===== config.mk =====
export PLATFORM = asap7
export DESIGN_NAME = inst_fetch_flat
export DESIGN_NICKNAME = d
export VERILOG_FILES = /design/src/rtl/inst_fetch_if.sv /design/src/rtl/inst_fetch.sv /design/src/flat_wrapper.sv
export SDC_FILE = /design/constraint.sdc
export NUM_CORES = 1
export LEC_CHECK = 0
export BUFFER_PORTS_ARGS = -buffer_cell BUFx4_ASAP7_75t_R
export CAP_MARGIN = 20
export CORE_MARGIN = 1.2
export CORE_UTILIZATION = 47
export CORNER = TC
export CTS_CLUSTER_DIAMETER = 50
export CTS_CLUSTER_SIZE = 10
export DETAILED_ROUTE_END_ITERATION = 6
export HOLD_SLACK_MARGIN = 15.0
export PLACE_DENSITY = 0.75
export RECOVER_POWER = 25
export SLEW_MARGIN = 15
export SYNTH_ARGS = -nofsm -noshare
export SYNTH_HDL_FRONTEND = slang
export SYNTH_SLANG_ARGS = --single-unit

===== constraint.sdc =====
# times in ps, capacitances in fF
create_clock -name clk -period 310 [get_ports clk]
set_input_delay 0 -clock clk [delete_from_list [all_inputs] [get_ports clk]]
set_output_delay 0 -clock clk [all_outputs]
set_load 2 [all_outputs]

===== src/rtl/inst_fetch_if.sv =====
// Program-load / issue bus between the instruction fetch stage and its host.
interface inst_fetch_if #(
  parameter int AW = 4
);
  logic          ld_en;
  logic [AW-1:0] ld_addr;
  logic [15:0]   ld_data;
  logic          start;
  logic          stall;
  logic [15:0]   code;
  logic [AW-1:0] pc;
  logic          running;
  logic          halted;

  modport master (
    output ld_en, ld_addr, ld_data, start, stall,
    input  code, pc, running, halted
  );

  modport slave (
    input  ld_en, ld_addr, ld_data, start, stall,
    output code, pc, running, halted
  );
endinterface


===== src/rtl/inst_fetch.sv =====
// Instruction fetch/sequencer: loadable program memory, PC stepping, NOP bubbles.
// Optional FETCH_LOOP_EN: HALT opcode or end of memory wraps pc to 0 and keeps running.
module inst_fetch #(
  parameter int DEPTH = 16,
  parameter int AW    = 4
) (
  input  logic         clk,
  input  logic         clr,
  inst_fetch_if.slave  bus
);
  typedef enum logic [1:0] {S_IDLE, S_RUN, S_HALT} state_t;

  state_t        r_state, w_state_nxt;
  logic [AW-1:0] r_pc, w_pc_nxt;
  logic [15:0]   r_code, w_code_nxt;
  logic [15:0]   r_mem [DEPTH];
  logic [15:0]   w_instr;
  logic          w_last;
  logic          w_we;

  assign w_instr = r_mem[r_pc];
  assign w_last  = (r_pc == AW'(DEPTH - 1));

  always_ff @(posedge clk) begin
    if (clr) begin
      r_state <= S_IDLE;
      r_pc    <= '0;
      r_code  <= '0;
    end else begin
      r_state <= w_state_nxt;
      r_pc    <= w_pc_nxt;
      r_code  <= w_code_nxt;
    end
  end

  // Program memory survives clr; only the write strobe is blocked by it.
  always_ff @(posedge clk) begin
    if (!clr && w_we) r_mem[bus.ld_addr] <= bus.ld_data;
  end

  always_comb begin
    w_state_nxt = r_state;
    w_pc_nxt    = r_pc;
    w_code_nxt  = '0;
    w_we        = 1'b0;
    unique case (r_state)
      S_IDLE, S_HALT: begin
        if (bus.ld_en) begin
          w_we = 1'b1;
        end else if (bus.start) begin
          w_state_nxt = S_RUN;
          w_pc_nxt    = '0;
        end
      end
      S_RUN: begin
        if (!bus.stall) begin
          if (w_instr[15:12] == 4'hE) begin
`ifdef FETCH_LOOP_EN
            w_pc_nxt    = '0;
`else
            w_state_nxt = S_HALT;
`endif
          end else begin
            w_code_nxt = w_instr;
            if (w_last) begin
`ifdef FETCH_LOOP_EN
              w_pc_nxt    = '0;
`else
              w_state_nxt = S_HALT;
`endif
            end else begin
              w_pc_nxt = r_pc + AW'(1);
            end
          end
        end
      end
      default: w_state_nxt = S_IDLE;
    endcase
  end

  assign bus.code    = r_code;
  assign bus.pc      = r_pc;
  assign bus.running = (r_state == S_RUN);
  assign bus.halted  = (r_state == S_HALT);
endmodule


===== src/flat_wrapper.sv =====
// flat-port wrapper written by rule: the top's interface ports become plain ports
module inst_fetch_flat 
#(
  parameter int DEPTH = 16,
  parameter int AW    = 4
)
  (clk, clr, bus_ld_en, bus_ld_addr, bus_ld_data, bus_start, bus_stall, bus_code, bus_pc, bus_running, bus_halted);
  inst_fetch_if #(.AW(AW)) bus_i ();
  input  logic clk;
  input  logic clr;
  input wire logic [$bits(bus_i.ld_en)-1:0] bus_ld_en;
  input wire logic [$bits(bus_i.ld_addr)-1:0] bus_ld_addr;
  input wire logic [$bits(bus_i.ld_data)-1:0] bus_ld_data;
  input wire logic [$bits(bus_i.start)-1:0] bus_start;
  input wire logic [$bits(bus_i.stall)-1:0] bus_stall;
  output wire logic [$bits(bus_i.code)-1:0] bus_code;
  output wire logic [$bits(bus_i.pc)-1:0] bus_pc;
  output wire logic [$bits(bus_i.running)-1:0] bus_running;
  output wire logic [$bits(bus_i.halted)-1:0] bus_halted;
  assign bus_i.ld_en = bus_ld_en;
  assign bus_i.ld_addr = bus_ld_addr;
  assign bus_i.ld_data = bus_ld_data;
  assign bus_i.start = bus_start;
  assign bus_i.stall = bus_stall;
  assign bus_code = bus_i.code;
  assign bus_pc = bus_i.pc;
  assign bus_running = bus_i.running;
  assign bus_halted = bus_i.halted;
  inst_fetch #(.DEPTH(DEPTH), .AW(AW)) u_core (.clk(clk), .clr(clr), .bus(bus_i));
endmodule

* Word-level counts from Yosys, hierarchy flattened
Memory sizes are Yosys's and may differ from the RTL's. A register that Yosys moved wholly into a read port is not among the register bits. Cells that the tools add are included.
Word-level totals: register bits 22, bits in writable memories 256, input port bits 25, logic and storage cells 42, memories 1
Memories:
- u_core.r_mem | depth 16, width 16, rd ports 1, clocked after Yosys merged registers in 1, wr ports 1, RTL line inst_fetch.sv:16 | logic [15:0] r_mem [DEPTH];
Cells by class: add/subtract/negate cells 1, equality and inequality tests 10, multiplexer cells 18, bitwise operators 1, reduce and logical (&&, ||, !) cells 8
Operator list (number):
- 4-bit two-way mux | 7
- 2-bit two-way mux | 5
- 2-bit != test (second input constant) | 5
- 4-bit equality test (second input constant) | 2
- 4-bit case mux with 2 select lines | 1
- 6-bit AND reduction | 1
- 4-bit by 1-bit adder with 4-bit output (second input constant) | 1
- 1-bit two-way mux | 4
- 2-bit case mux with 2 select lines | 1
- 4-bit AND reduction | 1
- 4-bit OR reduction | 1
- 3-bit by 1-bit != test with 1-bit output (second input constant) | 1
- 2-bit by 1-bit equality test with 1-bit output (second input constant) | 1
- 2-bit equality test (second input constant) | 1
- 2-bit zero test | 1
- 2-bit nonzero test | 1
- 2-bit OR reduction | 1
- 1-bit logical AND | 1
- 1-bit zero test | 1
- 1-bit NOT | 1

* Depth between registers and ports, before layout
Gate-level depths: netlist of the first run.
depth after elaboration 7, mapped depth 10, mapped depth without buffers 7

* Worst setup path after synthesis of the first run
OpenSTA, ideal clock, no wires.
kind reg2reg, from register with a tool-made name, to register with a tool-made name, library setup time 20.2 ps, arrival 304.1 ps, path slack -14.3 ps, stages on the path, launching flop included 9, path buffers 2, period minus slack after synthesis 324.3 ps, cell sequence DFFHQNx1 BUFx12f BUFx3 OA211x2 OA33x2 NAND2x2 AO31x2 OA211x2 OA21x2

==> results of run 1 <==
[state kept, by name (all words and copies together), names as in the netlist, named ones only]
| register | flops |
|---|---|
| u_core.r_mem | 256 |
| u_core.bus.code | 16 |
| u_core.bus.pc | 4 |
| u_core.r_state | 2 |
[worst min-delay path: stages]
cell	delay, ps
BUFx2	16
BUFx2	19
BUFx4	25
BUFx2	33
AO21x1	29
[metrics by stage]
| stage | util (%) | hold slack (ps) | cell area (um^2) | instances |
|---|---|---|---|---|
| 5_1_grt | 52.5 | 15.5 | 206 | 1759 |
| 3_5_place_dp | 48.8 | 43.1 | 191 | 1606 |
| 4_1_cts | 52.6 | 15.2 | 206 | 1757 |
| 3_3_place_gp | 48.8 | 42.0 | 191 | 1606 |
| 6_report | 52.5 | 17.2 | 206 | 1759 |
| 2_1_floorplan | - | 8.20 | 187 | 1495 |
[cells in the final DEF, fill, tap and decap left out, types with 2 or more instances in the layout]
cell type and count:
NAND2x1 198, NAND2x2 3, OR2x2 3, OA211x2 131, BUFx4 51, OR3x1 57, BUFx8 32, NOR2x2 2
AND3x1 29, BUFx6f 8, OR4x1 6, NOR2x1 204, INVx1 164, DFFHQNx1 280, BUFx2 122, OA21x2 79
OAI21x1 2, NOR3x1 2, BUFx12f 2, AO21x1 193, AND2x2 3, BUFx3 19, OA33x2 8
[power by group through the flow]
stage | registers (mW) | logic (mW) | clock network (mW)
6_report | 1.69 | 0.718 | 0.754
5_1_grt | 1.70 | 0.757 | 0.796
4_1_cts | 1.69 | 0.715 | 0.762
3_5_place_dp | 1.72 | 0.673 | 0
3_3_place_gp | 1.72 | 0.664 | 0
2_1_floorplan | 1.70 | 0.621 | 0
[layer usage]
layer,vias up,global-route usage (%),wire length [um]
M6,0,0,0
M2,6835,21.4,1490
M4,63,1.73,365
M1,5117,-,-
M3,685,17.8,1780
M5,0,1.44,69
M7,-,0,0
[worst max-delay path by stage]
stage | startpoint | end | slack (ps) | depth (start not counted)
after floorplan | flip-flop | flip-flop | -14 | 8
after global placement | flip-flop | u_core.bus.code[6]$_SDFF_PP0_ | -32 | 8
after detailed placement | flip-flop | u_core.bus.code[7]$_SDFF_PP0_ | -34 | 8
after CTS | flip-flop | u_core.bus.pc[0]$_SDFFE_PP0P_ | -22 | 8
after global routing | flip-flop | u_core.bus.code[2]$_SDFF_PP0_ | -31 | 7
final | flip-flop | u_core.bus.code[5]$_SDFF_PP0_ | -29 | 6
[layout make-up]
class | count | area [um^2] | area share (%)
multi-input cells | 930 | 88.0 | 42.8
flip-flops and latches | 282 | 82.3 | 40.0
repair buffers | 192 | 16.9 | 8.24
inverters | 165 | 7.23 | 3.52
clock buffers | 43 | 6.55 | 3.18
well taps | 146 | 4.26 | 2.07
clock inverters | 1 | 0.321 | 0.156
[kinds of logic (layout without fill, tap and decap cells)]
group	Yosys count	count (layout)	share of synthesized area [%]
AND/OR/NAND/NOR	511	512	24.2
flip-flops	282	282	44.0
buffers and inverters	284	401	9.08
AO/OA/AOI/OAI	418	418	22.7
[timing repair]
item	CTS	global route
pin swaps	0	4
gates cloned	1	0
endpoints found under the setup margin	25	25
gates resized for setup	4	2
hold buffers	106	2
endpoints found under the hold margin	282	9
==> flow_summary.toml, run 1 <==
[pwr]
sw_frac_of_total_pct = 25.6
share_comb_of_total_power_pct = 22.7
power_report.internal_total_mw = 2.35
peakVddDrop_uv = 5380
power.sequential.fraction_pct = 53.4
power.static_leakage_nw = 178
switchingPower_mw = 0.809
clockPowerShare_pct = 23.9
fin_total_pwr_mw = 3.16
p_per_area_nw_per_um2 = 15400

[drt]
detail_route.drc_violations = 0
dr.pass1.iters = 4
detail_route.iter0.violations = 370
post_drt_wl_per_cell_um = 2.11
route.antenna.remaining_nets = 0
routed_wirelength_um = 3710
avgViaCountPerCell = 7.22
routed_vias = 12700

[timing]
clock-skew-final_ps = 6.60
post-route-worst-setup-slack_ps = -29.3
worstMarginPinSlew_ps = 190
fin_tns_setup_ps = -475
hold_viol = 0
layout_worst_path_cycle_share_pct = 109
finalSetupViolations = 25
achievable-frequency_mhz = 2950
slew-limit-headroom_pct = 40.8
slew_viol_final = 0
finalCriticalPeriod_ps = 339
grt_setup_unrepaired = "yes"

[placement]
placement.io_buffers = 46
dpl.hpwl_um = 2120
gp_congestion = 0.547
dp_worst_setup_slack_ps = -33.8

[logic_synthesis]
synthesis.nets = 1520
register_bit_count_reported_by_yosys = 282
yosysUniqueCellTypes = 32
yosys_warnings = 1
syn-instance-count = 1495
ys_seq_area_share_pct = 44.0
most_numerous_cell_in_the_yosys_netlist = "DFFHQNx1"
synth-main-ff-cell = "DFFHQNx1"
synth_top_area_share_pct = 44.0
leading_post_synthesis_cells_by_instance_count = "DFFHQNx1, NOR2x1, NAND2x1"
syn-mean-instance-area_um2 = 0.125
synthDominantAreaCellType = "DFFHQNx1"
synthesis.area_um2 = 187
synth_area_leaders = "DFFHQNx1, NOR2x1, NAND2x1"
share_of_synthesized_registers_carrying_an_async_set_or_reset_pct = 0

[run]
maxCapViolCount = 0

[global_route]
grt_first_pass_wirelength_um = 5750
remaining_overflow_grt = 0
grt_max_degree = 129
globalRouteTotalUtil_pct = 8.75
number_of_global_route_vias_before_repair = 11542

[worst_setup_path]
critical_path.max_fanout = 128
cp-start-kind = "flip-flop"
crit_path_top_delay_cell = "DFFHQNx3"
worst_ep_required_time_ps = 395
crit_path_max_incr_delay_ps = 83
worstSetupPathType = "flip-flop to flip-flop"
timing.critical_path.arrival_ps = 425
rr_worst_depth = 6
rr_endpoint = "u_core.bus.code[5]$_SDFF_PP0_"
worstPathCellList = "BUFx12f, BUFx24, OA211x2, OR3x1, AND3x1, OA21x2"
crit_buf_inv = 2
cp_top_family = "compound AO/OA/AOI/OAI gates"
r2r_slack_ps = -29
crit_path_end_kind = "flip-flop"

[floorplan]
initial_utilization_pct = 47.7
die_area_um2 = 499
ioPinCount = 47
placeableCoreArea_um2 = 392
num_rows = 73
die_x_um = 22.3
floorplan.die.height_um = 22.3

[worst_hold_path]
worstHoldStart = "bus_ld_data[1]"
holdPathStages = 5
min_delay_worst_endpoint = "u_core.r_mem[3][1]$_DFFE_PP_"
hold_path_class = "input port to flip-flop"

[cts]
ctsRootBufferMaster = "BUFx4"
tritoncts.num_buffers = 34
path_clk_slew_ps = 16
cts_tree = "built"
worst_skew_pair.late_latency_ps = 93
clkSinkCount = 282
htree_num_levels = 2
cts_post_setup_buffers_inserted = 0
maximum_count_of_clock_buffers_along_a_single_path = 3

[finish]
post_route_cells_drive_above_1_share_pct = 29.3
n_antenna_cell = 0
num-fill-cells = 1917
design.final.nets = 1630
area_growth_syn_to_layout_pct = 10.0

[status]
run_status = "finished, violations left"
failed_checks = "setup timing"
Power figures use the tool's default switching activity.
==> run 2, diff against run 1 <==
--- a/config.mk
+++ b/config.mk
@@ -16,6 +16,7 @@
 export HOLD_SLACK_MARGIN = 15.0
 export PLACE_DENSITY = 0.75
 export RECOVER_POWER = 25
+export SKIP_CTS_REPAIR_TIMING = 1
 export SLEW_MARGIN = 15
 export SYNTH_ARGS = -nofsm -noshare
 export SYNTH_HDL_FRONTEND = slang
==> flow_summary.toml, run 2 (synthesis results as in run 1) <==
[status]
run_status = "finished, violations left"
failed_checks = "setup timing"

[drt]
routed_vias = 12821
route.antenna.remaining_nets = 0
routed_wirelength_um = 3800
detail_route.drc_violations = 0
avgViaCountPerCell = 7.26
dr.pass1.iters = 4
post_drt_wl_per_cell_um = 2.15
detail_route.iter0.violations = 340

[worst_setup_path]
cp-start-kind = "flip-flop"
crit_path_top_delay_cell = "DFFHQNx3"
crit_path_end_kind = "flip-flop"
critical_path.max_fanout = 64
crit_buf_inv = 3
worstPathCellList = "BUFx6f, BUFx12f, BUFx24, OA211x2, OR3x1, AND3x1, OA21x2"
crit_path_max_incr_delay_ps = 74
cp_top_family = "compound AO/OA/AOI/OAI gates"
timing.critical_path.arrival_ps = 429
worstSetupPathType = "flip-flop to flip-flop"
worst_ep_required_time_ps = 395

[floorplan]
die_area_um2 = 499
placeableCoreArea_um2 = 392
num_rows = 73
floorplan.die.height_um = 22.3
initial_utilization_pct = 47.7
ioPinCount = 47
die_x_um = 22.3

[timing]
slew_viol_final = 0
finalSetupViolations = 29
hold_viol = 0
clock-skew-final_ps = 7.12
slew-limit-headroom_pct = 40.4
finalCriticalPeriod_ps = 344
layout_worst_path_cycle_share_pct = 111
worst_hold_slack_ps = 22.1
grt_setup_unrepaired = "yes"
worstMarginPinSlew_ps = 191
post-route-worst-setup-slack_ps = -33.9
achievable-frequency_mhz = 2910

[finish]
layout.cells.most_common = "DFFHQNx1"
n_antenna_cell = 0
design.final.nets = 1636
post_route_cells_drive_above_1_share_pct = 29.5
num-fill-cells = 1928
area_growth_syn_to_layout_pct = 10.6
largest-register = "u_core.r_mem"
layout.cell_area.non_filler_um2 = 207
final_core_utilization_pct = 52.8
layout_common_cells = "DFFHQNx1, NOR2x1, NAND2x1"
largest_reg_flops = 256

[placement]
dpl.hpwl_um = 2120
placement.io_buffers = 46
placed_standard_cell_area_um2 = 191
gp_congestion = 0.547

[global_route]
number_of_global_route_vias_before_repair = 11016
grt_first_pass_wirelength_um = 5570
globalRouteTotalUtil_pct = 8.50
remaining_overflow_grt = 0
grt_max_degree = 129

[cts]
maximum_count_of_clock_buffers_along_a_single_path = 3
path_clk_slew_ps = 16
cts_tree = "built"
ctsRootBufferMaster = "BUFx4"
worst_skew_pair.late_latency_ps = 93
htree_num_levels = 2
tritoncts.num_buffers = 34
clkSinkCount = 282

[pwr]
peakVddDrop_uv = 5450
power.static_leakage_nw = 182
p_per_area_nw_per_um2 = 15300
fin_total_pwr_mw = 3.16

[run]
maxCapViolCount = 0

[worst_hold_path]
hold_path_class = "input port to flip-flop"
## run 2: through the flow
stage	TNS [ps]	setup WS, ps	cells
floorplan	-170	-14.3	1495
global placement	-601	-32.2	1606
detailed placement	-650	-33.8	1606
CTS	-626	-34.1	1650
global route	-965	-35.0	1765
finish	-623	-33.9	1765
## run 2: final timing paths
kind | start | to | slack, ps | cells past startpoint
max | flip-flop | u_core.bus.code[5]$_SDFF_PP0_ | -34 | 7
min | clr | u_core.r_state[0]$_SDFFE_PP0P_ | 22 | 7
max reg2reg | flip-flop | u_core.bus.code[5]$_SDFF_PP0_ | -34 | 7
min reg2reg | u_core.r_mem[12][1]$_DFFE_PP_ | u_core.r_mem[12][1]$_DFFE_PP_ | 68 | 2
## run 2: per-layer routing
layer | global-route usage, % | part of all wire (%) | routed length, um | up-vias
M3 | 17.3 | 48 | 1840 | 677
M6 | 0 | 0 | 0 | 0
M7 | 0 | 0 | 0 | -
M1 | - | - | - | 5129
M2 | 20.9 | 41 | 1540 | 6955
M4 | 1.70 | 9.4 | 357 | 60
M5 | 1.39 | 1.6 | 61 | 0
## run 2: layout make-up
type | instances | area, um^2 | area share (%)
multi-input combinational | 930 | 88.0 | 42.6
sequential | 282 | 82.3 | 39.8
timing repair buffer | 198 | 18.1 | 8.77
inverter | 165 | 7.23 | 3.50
clock buffer | 43 | 6.55 | 3.17
tap | 146 | 4.26 | 2.06
clock inverter | 1 | 0.321 | 0.155
## run 2: power breakdown
group	internal (mW)	switching (mW)	total (mW)
clock network	0.398	0.358	0.756
logic	0.458	0.263	0.721
registers	1.49	0.191	1.69
## run 2: worst min-delay path, cell delays in order
cell and delay [ps]:
BUFx2 13, BUFx2 16, BUFx2 16, BUFx4 24, BUFx2 27, AO221x1 24
INVx1 8
